**config.mk**
```make
export PLATFORM = ihp-sg13g2
export DESIGN_NAME = signature_scanner
export DESIGN_NICKNAME = d
export VERILOG_FILES = /design/src/rtl/signature_scanner.sv
export SDC_FILE = /design/constraint.sdc
export NUM_CORES = 2
export LEC_CHECK = 0
export BUFFER_PORTS_ARGS = -buffer_cell sg13g2_buf_4
export CAP_MARGIN = 15
export CORE_ASPECT_RATIO = 0.9
export CORE_MARGIN = 20
export CORE_UTILIZATION = 37
export CTS_CLUSTER_SIZE = 7
export DETAILED_ROUTE_END_ITERATION = 10
export GPL_TIMING_DRIVEN = 0
export SLEW_MARGIN = 10
export SYNTH_ARGS = -nofsm -noshare
export SYNTH_HDL_FRONTEND = slang
export SYNTH_SLANG_ARGS = --single-unit
```
**constraint.sdc**
```tcl
create_clock -name clk -period 3.75 [get_ports clk]
set_clock_uncertainty 0.2 [all_clocks]
set_input_delay 0.1875 -clock clk [delete_from_list [all_inputs] [get_ports clk]]
set_output_delay 0.1875 -clock clk [all_outputs]
set_load 0.01 [all_outputs]
```
**src/rtl/signature_scanner.sv**
```systemverilog
// Runtime-programmable sliding-window byte signature scanner for ROM load streams.
// Reports sticky per-slot hits, a saturating hit-beat count and the first hit location.
module signature_scanner #(
    parameter int NUM_PATTERNS = 8,
    parameter int MAX_BYTES    = 5,
    parameter int ADDR_W       = 15,
    parameter int COUNT_W      = 4,
    parameter int IDX_W        = $clog2(NUM_PATTERNS),
    parameter int POS_W        = $clog2(MAX_BYTES)
) (
    input  logic                    clk,
    input  logic                    reset,
    input  logic                    start,
    input  logic                    ena,
    input  logic [ADDR_W-1:0]       addr,
    input  logic [7:0]              data,
    input  logic                    last,
    input  logic                    cfg_we,
    input  logic                    cfg_len_we,
    input  logic [IDX_W-1:0]        cfg_pat,
    input  logic [POS_W-1:0]        cfg_pos,
    input  logic [7:0]              cfg_data,
    output logic                    busy,
    output logic                    done,
    output logic                    hasMatch,
    output logic [NUM_PATTERNS-1:0] match_vec,
    output logic                    match_pulse,
    output logic [IDX_W-1:0]        first_idx,
    output logic [ADDR_W-1:0]       first_addr,
    output logic [COUNT_W-1:0]      match_count
);

    localparam int LEN_W = $clog2(MAX_BYTES + 1);
    localparam logic [LEN_W-1:0] LEN_MAX = LEN_W'(MAX_BYTES);

    typedef enum logic [1:0] {
        IDLE,
        SCAN,
        DONE
    } state_t;

    state_t state;

    logic [7:0]        sig  [NUM_PATTERNS][MAX_BYTES];
    logic [LEN_W-1:0]  slen [NUM_PATTERNS];
    logic [7:0]        win  [MAX_BYTES];
    logic [7:0]        nwin [MAX_BYTES];
    logic [LEN_W-1:0]  wcnt;
    logic [LEN_W-1:0]  ncnt;
    logic [ADDR_W-1:0] last_addr;
    logic [ADDR_W-1:0] nxt_addr;
    logic              contig;
    logic [NUM_PATTERNS-1:0] hits;
    logic [IDX_W-1:0]  hit_idx;
    logic              any_hit;
    logic              first_seen;
    logic [LEN_W-1:0]  cfg_len;

    assign nxt_addr = last_addr + ADDR_W'(1);
    assign contig   = (wcnt == '0) || (addr == nxt_addr);
    assign any_hit  = |hits;
    assign hasMatch = |match_vec;
    assign cfg_len  = (cfg_data > 8'(MAX_BYTES)) ? LEN_MAX : cfg_data[LEN_W-1:0];

    // Window after accepting the current byte; index 0 is the newest byte.
    always_comb begin
        nwin[0] = data;
        for (int i = 1; i < MAX_BYTES; i++) begin
            nwin[i] = win[i-1];
        end
        if (!contig) begin
            ncnt = LEN_W'(1);
        end else if (wcnt == LEN_MAX) begin
            ncnt = wcnt;
        end else begin
            ncnt = wcnt + LEN_W'(1);
        end
    end

    // Slot byte j (oldest first) lines up with window entry L-1-j.
    always_comb begin
        for (int p = 0; p < NUM_PATTERNS; p++) begin
            hits[p] = (slen[p] != '0) && (ncnt >= slen[p]);
            for (int j = 0; j < MAX_BYTES; j++) begin
                for (int i = 0; i < MAX_BYTES; i++) begin
                    if (LEN_W'(i + j + 1) == slen[p] && sig[p][j] != nwin[i]) begin
                        hits[p] = 1'b0;
                    end
                end
            end
        end
    end

    always_comb begin
        hit_idx = '0;
        for (int p = NUM_PATTERNS - 1; p >= 0; p--) begin
            if (hits[p]) begin
                hit_idx = IDX_W'(p);
            end
        end
    end

    always_ff @(posedge clk or negedge reset) begin
        if (!reset) begin
            state       <= IDLE;
            busy        <= 1'b0;
            done        <= 1'b0;
            match_vec   <= '0;
            match_pulse <= 1'b0;
            first_idx   <= '0;
            first_addr  <= '0;
            match_count <= '0;
            first_seen  <= 1'b0;
            wcnt        <= '0;
            last_addr   <= '0;
            for (int i = 0; i < MAX_BYTES; i++) begin
                win[i] <= '0;
            end
            for (int p = 0; p < NUM_PATTERNS; p++) begin
                slen[p] <= '0;
                for (int j = 0; j < MAX_BYTES; j++) begin
                    sig[p][j] <= '0;
                end
            end
        end else begin
            match_pulse <= 1'b0;

            if (state != SCAN && int'(cfg_pat) < NUM_PATTERNS) begin
                if (cfg_we && int'(cfg_pos) < MAX_BYTES) begin
                    sig[cfg_pat][cfg_pos] <= cfg_data;
                end
                if (cfg_len_we) begin
                    slen[cfg_pat] <= cfg_len;
                end
            end

            if (start) begin
                state       <= SCAN;
                busy        <= 1'b1;
                done        <= 1'b0;
                match_vec   <= '0;
                match_count <= '0;
                first_idx   <= '0;
                first_addr  <= '0;
                first_seen  <= 1'b0;
                wcnt        <= '0;
            end else if (state == SCAN && ena) begin
                win       <= nwin;
                wcnt      <= ncnt;
                last_addr <= addr;
                if (any_hit) begin
                    match_pulse <= 1'b1;
                    match_vec   <= match_vec | hits;
                    if (match_count != '1) begin
                        match_count <= match_count + COUNT_W'(1);
                    end
                    if (!first_seen) begin
                        first_seen <= 1'b1;
                        first_idx  <= hit_idx;
                        first_addr <= addr;
                    end
                end
                if (last) begin
                    state <= DONE;
                    busy  <= 1'b0;
                    done  <= 1'b1;
                end
            end
        end
    end

endmodule

```
# Word level (Yosys, flattened, before mapping)
# Index checks and enable logic that the tools add are counted.
dict set report word_totals {
  output_inout_bits 34
  inputBits 44
  regBits 430
  elab_cells 840
}
dict set report op_classes {
  reduce_logical 243
  n_bitwise 4
  n_mux 251
  magnitude_cmp 14
  n_addsub 3
  eq_ne 262
}
# cell count
set op_table {}
lappend op_table {{!= test 8 bit} 200}
lappend op_table {{bitwise mux 320 bit} 1}
lappend op_table {{logical AND 1 bit} 212}
lappend op_table {{2-to-1 mux 1 bit} 212}
lappend op_table {{demux 40 bit (select 3 bit)} 1}
lappend op_table {{equality test 3 bit (first input constant)} 32}
lappend op_table {{2-to-1 mux 15 bit} 4}
lappend op_table {{2-to-1 mux 3 bit} 18}
lappend op_table {{equality test 2 x 3 -> 1 bit (first input constant)} 16}
lappend op_table {{2-to-1 mux 40 bit} 1}
lappend op_table {{2-to-1 mux 8 bit} 4}
lappend op_table {{logical NOT 3 bit} 9}
lappend op_table {{bitwise mux 24 bit} 1}
lappend op_table {{demux 8 bit (select 3 bit)} 1}
lappend op_table {{equality test 1 x 3 -> 1 bit (first input constant)} 8}
lappend op_table {{>= comparator 3 bit} 8}
lappend op_table {{nonzero test 3 bit} 8}
lappend op_table {{2-to-1 mux 4 bit} 4}
lappend op_table {{OR reduction 8 bit} 2}
lappend op_table {{adder 15 x 1 -> 15 bit (second input constant)} 1}
lappend op_table {{equality test 15 bit} 1}
lappend op_table {{AND reduction 2 bit} 5}
lappend op_table {{demux 3 bit (select 3 bit)} 1}
lappend op_table {{>= comparator 4 bit (second input constant)} 2}
lappend op_table {{17 further kinds} 25}

# Logic depth before layout (Yosys ltp)
dict set report logic_depth {
  ltp_word 43
  ltp_mapped 19
  depth_no_buf 11
}

# Least setup slack after synthesis
# Ideal clock, no wire load.
dict set report synth_timing {
  path_type {flip-flop to flip-flop}
  from {register last_addr[2]}
  to {register first_idx[0]}
  path_slack_ns 1.200
  period_less_slack_ns 2.550
  setup_time_ns 0.122
  path_stages_with_launch 18
  required_time_ns 3.428
  path_buffers 6
  arrival_time_ns 2.229
  path_cell_list {dfrbpq_1 > buf_8 > nand4_1 > buf_4 > nor4_2 > mux2_1 > a221oi_1 > buf_2 > and3_2 > buf_8 > a221oi_1 > o21ai_1 > buf_2 > nand4_1 > or4_1 > buf_8 > nand2_2 > mux2_1}
}
dict set report synth_between {
  elab_chain_len 43
  word_cells_on_any_way 235
  cone_classes {add/sub (1); order compare (8); eq/ne (1); mux (213); reduce/logical (12)}
}
# item line_no
set synth_rtl {}
lappend synth_rtl {{start: declaration} 50} ;# logic [ADDR_W-1:0] last_addr;
lappend synth_rtl {{start signal: assignment} 150} ;# last_addr <= addr;
lappend synth_rtl {{adder 15 x 1 -> 15 bit *} 59} ;# assign nxt_addr = last_addr + ADDR_W'(1);
lappend synth_rtl {{equality test 15 bit *} 60} ;# assign contig = (wcnt == '0) || (addr == nxt_addr);
lappend synth_rtl {{logical OR 1 bit *} 60}
lappend synth_rtl {{2-to-1 mux 3 bit *} 71} ;# if (!contig) begin
lappend synth_rtl {{>= comparator 3 bit} 83} ;# hits[p] = (slen[p] != '0) && (ncnt >= slen[p]);
lappend synth_rtl {{logical AND 1 bit} 83}
lappend synth_rtl {{2-to-1 mux 1 bit (25 in series)} 86} ;# if (LEN_W'(i + j + 1) == slen[p] && sig[p][j] != nwin[i]) begin
lappend synth_rtl {{2-to-1 mux 3 bit (8 in series)} 97} ;# if (hits[p]) begin
lappend synth_rtl {{2-to-1 mux 3 bit} 157} ;# if (!first_seen) begin
lappend synth_rtl {{2-to-1 mux 3 bit} 151} ;# if (any_hit) begin
lappend synth_rtl {{2-to-1 mux 3 bit} 147} ;# end else if (state == SCAN && ena) begin
lappend synth_rtl {{2-to-1 mux 3 bit} 137} ;# if (start) begin
lappend synth_rtl {{end signal: assignment} 159} ;# first_idx <= hit_idx;
lappend synth_rtl {{end: declaration} 28} ;# output logic [IDX_W-1:0] first_idx,
# Every way passes the cells marked *; elsewhere a longest branch is shown, timed or not. The select of a mux whose other input is x is not followed.
# A chain may end at the register's enable or synchronous reset.

# Final worst setup path
dict set report layout_timing {
  from {input port data[5]}
  to {register first_addr[9]}
}
dict set report layout_between {
  elab_chain_len 30
  word_cells_on_any_way 283
  cone_classes {eq/ne (40); mux (200); reduce/logical (43)}
}
# item line_no
set layout_rtl {}
lappend layout_rtl {{start: declaration} 16} ;# input logic [7:0] data,
lappend layout_rtl {{!= test 8 bit} 86}
lappend layout_rtl {{logical AND 1 bit} 86}
lappend layout_rtl {{2-to-1 mux 1 bit (25 in series)} 86}
lappend layout_rtl {{OR reduction 8 bit *} 61} ;# assign any_hit = |hits;
lappend layout_rtl {{nonzero test 2 bit (no line) *} --}
lappend layout_rtl {{AND reduction 3 bit (no line) *} --}
lappend layout_rtl {{end signal: assignment} 160} ;# first_addr <= addr;
lappend layout_rtl {{end: declaration} 29} ;# output logic [ADDR_W-1:0] first_addr,
# Every way passes the cells marked *; elsewhere a longest branch is shown, timed or not.

==> impl_metrics.ini <==
[clock_network]
clock-sinks = 428
cts-root-buf = buf_16
cts.htree.levels = 4
cts_buffers = 79
clockBufferDepth = 3
clk_pin_slew_ns = 0.02
cts_tree = built
clk_latency_ns = 0.35

[synth]
syn_nets = 4114
synth_mux_area_share_pct = 10.56
synth_xor_area_share_pct = 32.57
synth_area_um2 = 66130
synth_comb_area_leader = XOR/XNOR gates
synth_simple_gate_area_share_pct = 12.92
synth_cells = 4070
syn_avg_cell_area_um2 = 16.25
ys.flop_type = dfrbpq_1
ys.warnings.count = 1
seq_area_frac_synth_pct = 31.70
ys_ff_latch = 428
ys_types = 36
synth_compound_area_share_pct = 2.773

[floorplanning]
pin_count = 78
core.rowCount = 105
dieWidth_um = 485.6
start_util_pct = 37.41
dieHeight_um = 441.1
nWellTaps = 0
fp.coreArea_um2 = 176800
die_area_um2 = 214200

[critical_path]
cp_cell_sequence = buf_2, buf_4, buf_1, buf_4, buf_2, xor2_1, nor4_1, nand4_1, a22oi_1, o21ai_1, or3_1, nand4_1, or4_1, buf_8, buf_2, buf_16, buf_1, nand3_1, a21oi_2
startpoint = data[5]
slowest_stage = o21ai_1
reg2reg_to = first_addr[9]
critPathLaunchType = primary input
r2r_cells = 17
cp.required_ns = 3.76
r2r_slack_ns = -0.10
endpoint_kind = register
r2r-start = nwin[31]
arrival_ns = 3.90
crit_fanout = 8
crit_top_cell = buf_2
crit_type = in -> reg
crit_end = first_addr[9]
max_stage_delay_ns = 0.47

[place]
portBuffers = 47
placed_cells = 4396
gp_congestion = 0.6569
dpl.hpwl_um = 195500
dp_slack_ns = -0.9166

[run_status]
violations = max-fanout violations, negative setup slack
status = finished, violations left

[final_layout]
layout_commonest_cell = xnor2_1
instances_no_fill = 4506
fin_util_pct = 41.62
finish.net_count = 4548
mostFrequentLayoutCells = xnor2_1, buf_1, xor2_1
layout-drive-gt1-share_pct = 10.83
n_antenna_cell = 0
area_growth_pct = 11.25

[timing]
fin_crit_sh_pct = 103.7
drv_fanout = 1
worstMarginPinSlew_ns = 0.6731
tns_ns = -0.9669
drv_slew = 0
hold_viol = 0
fin_crit_ns = 3.888
max_freq_mhz = 257.2
final-setup-viol-count = 8
setup_ws_ns = -0.1381
slew_headroom_pct = 73.16

[grt]
grt_max_degree = 17
overflow = 0
grt_pass1_wl_um = 330300
antenna_found_initial = 0
grt_pass1_vias = 32660
grt_util_all_layers_pct = 14.64

[power_and_ir_drop]
p_per_area_nw_per_um2 = 275.1
vdd_drop_max_mv = 7.488
p_leak_nw = 6898

[detailed_routing]
drc = 0
wirelength_um = 249500
route.vias.total = 35020
drt_iter0_markers = 4356
drt_pass1_iterations = 5
via_per_inst = 7.773
final_antenna_net_count = 0
wl_per_cell_um = 55.37

[min_path]
hp-class = in -> reg

[run]
max-cap-violations = 0
worst max-delay path: cells and delay by family:
family / cells / cell delay (ns)
buffers and inverters: 9 / 1.80
and+or+nand+nor: 6 / 1.08
AOI/OAI and AO/OA: 3 / 0.61
xor gates and xnor gates: 1 / 0.19
repair_timing:
item	CTS	global route
endpoints found under the setup margin	23	15
hold endpoints to repair	45	0
setup buffers	4	2
gates cloned	0	0
resized for setup	70	92
pin swaps	6	6
hold buffers	22	0
cell usage after synthesis (6+ instances only):
library cell	n	share of area [%]
dfrbpq_1	428	32
xnor2_1	1015	22
buf_4	75	1.6
nand3b_1	6	0.12
nor2b_1	22	0.30
a21o_1	8	0.15
or4_1	7	0.15
mux2_1	385	11
nand3_1	91	1.2
and2_1	12	0.16
or3_1	10	0.19
xor2_1	469	10
buf_8	8	0.29
a21oi_1	64	0.88
nor2_1	92	1.0
nand4_1	271	4.5
o21ai_1	69	0.95
nor3_1	62	0.85
nand2_1	70	0.77
inv_1	34	0.28
nand2b_1	20	0.27
buf_1	475	5.2
nor4_1	166	2.7
nor4_2	6	0.20
a221oi_1	21	0.46
a21oi_2	10	0.22
a22oi_1	7	0.11
or2_1	11	0.15
buf_2	139	1.9
sequential cells by signal (all words and copies together) (netlist names), 3 cells and up:
signal       count
nwin            32
match_vec        8
slen            24
wcnt             3
match_count      4
sig            320
first_idx        3
last_addr       15
first_addr      15
power by group:
part,switching (mW),internal (mW),total (mW)
Sequential,0.0659,6.68,6.75
Clock,1.58,3.17,4.76
Combinational,5.51,3.22,8.74
Total,7.16,13.1,20.2
logic make-up (layout without fill, tap and decap cells):
logic type      Yosys count  after routing
compound gates          179            179
buf+inv                 733           1169
mux                     385            385
simple gates            861            861
flops                   428            428
xor+xnor               1484           1484
how the worst min path moves through the flow:
stage,startpoint,slack [ns],to,cells after the start
after floorplan,first_seen,0.07,first_seen,2
after global placement,first_idx[2],0.08,first_idx[2],2
after detailed placement,first_idx[2],0.08,first_idx[2],2
after CTS,cfg_pat[2],0.0003,slen[3],5
after global routing,cfg_data[3],0.01,sig[43],3
final,cfg_pat[2],0.09,slen[3],5
final cells by class:
cell class	count	area (µm²)
plain buffers	698	6093
clock buffers	82	3720
clock inverters	1	5.443
fillers	10640	103200
inverters	34	185.1
multi-input cells	2909	39020
flip-flops and latches	428	20970
repair buffers	354	3589
through the flow:
stage / hold slack [ns] / cell area (µm²) / power [mW]
4_1_cts: 0.0003453 / 73140 / 19.57
2_1_floorplan: 0.07091 / 66130 / 11.78
6_report: 0.09069 / 73580 / 20.24
3_5_place_dp: 0.08104 / 68840 / 14.78
5_1_grt: 0.01169 / 73580 / 20.44
3_3_place_gp: 0.08076 / 66820 / 14.22
routing by layer:
metal / share of wire, % / wire [µm] / up-vias / GRT usage [%]
Metal3: 44 / 109000 / 3398 / 24.24
Metal4: 15 / 38000 / 894 / 4.558
Metal5: 6.5 / 16220 / - / 2.399
Metal2: 35 / 86290 / 16120 / 27.79
Metal1: - / - / 14610 / -
No activity file was read; power rests on OpenSTA's default activity.
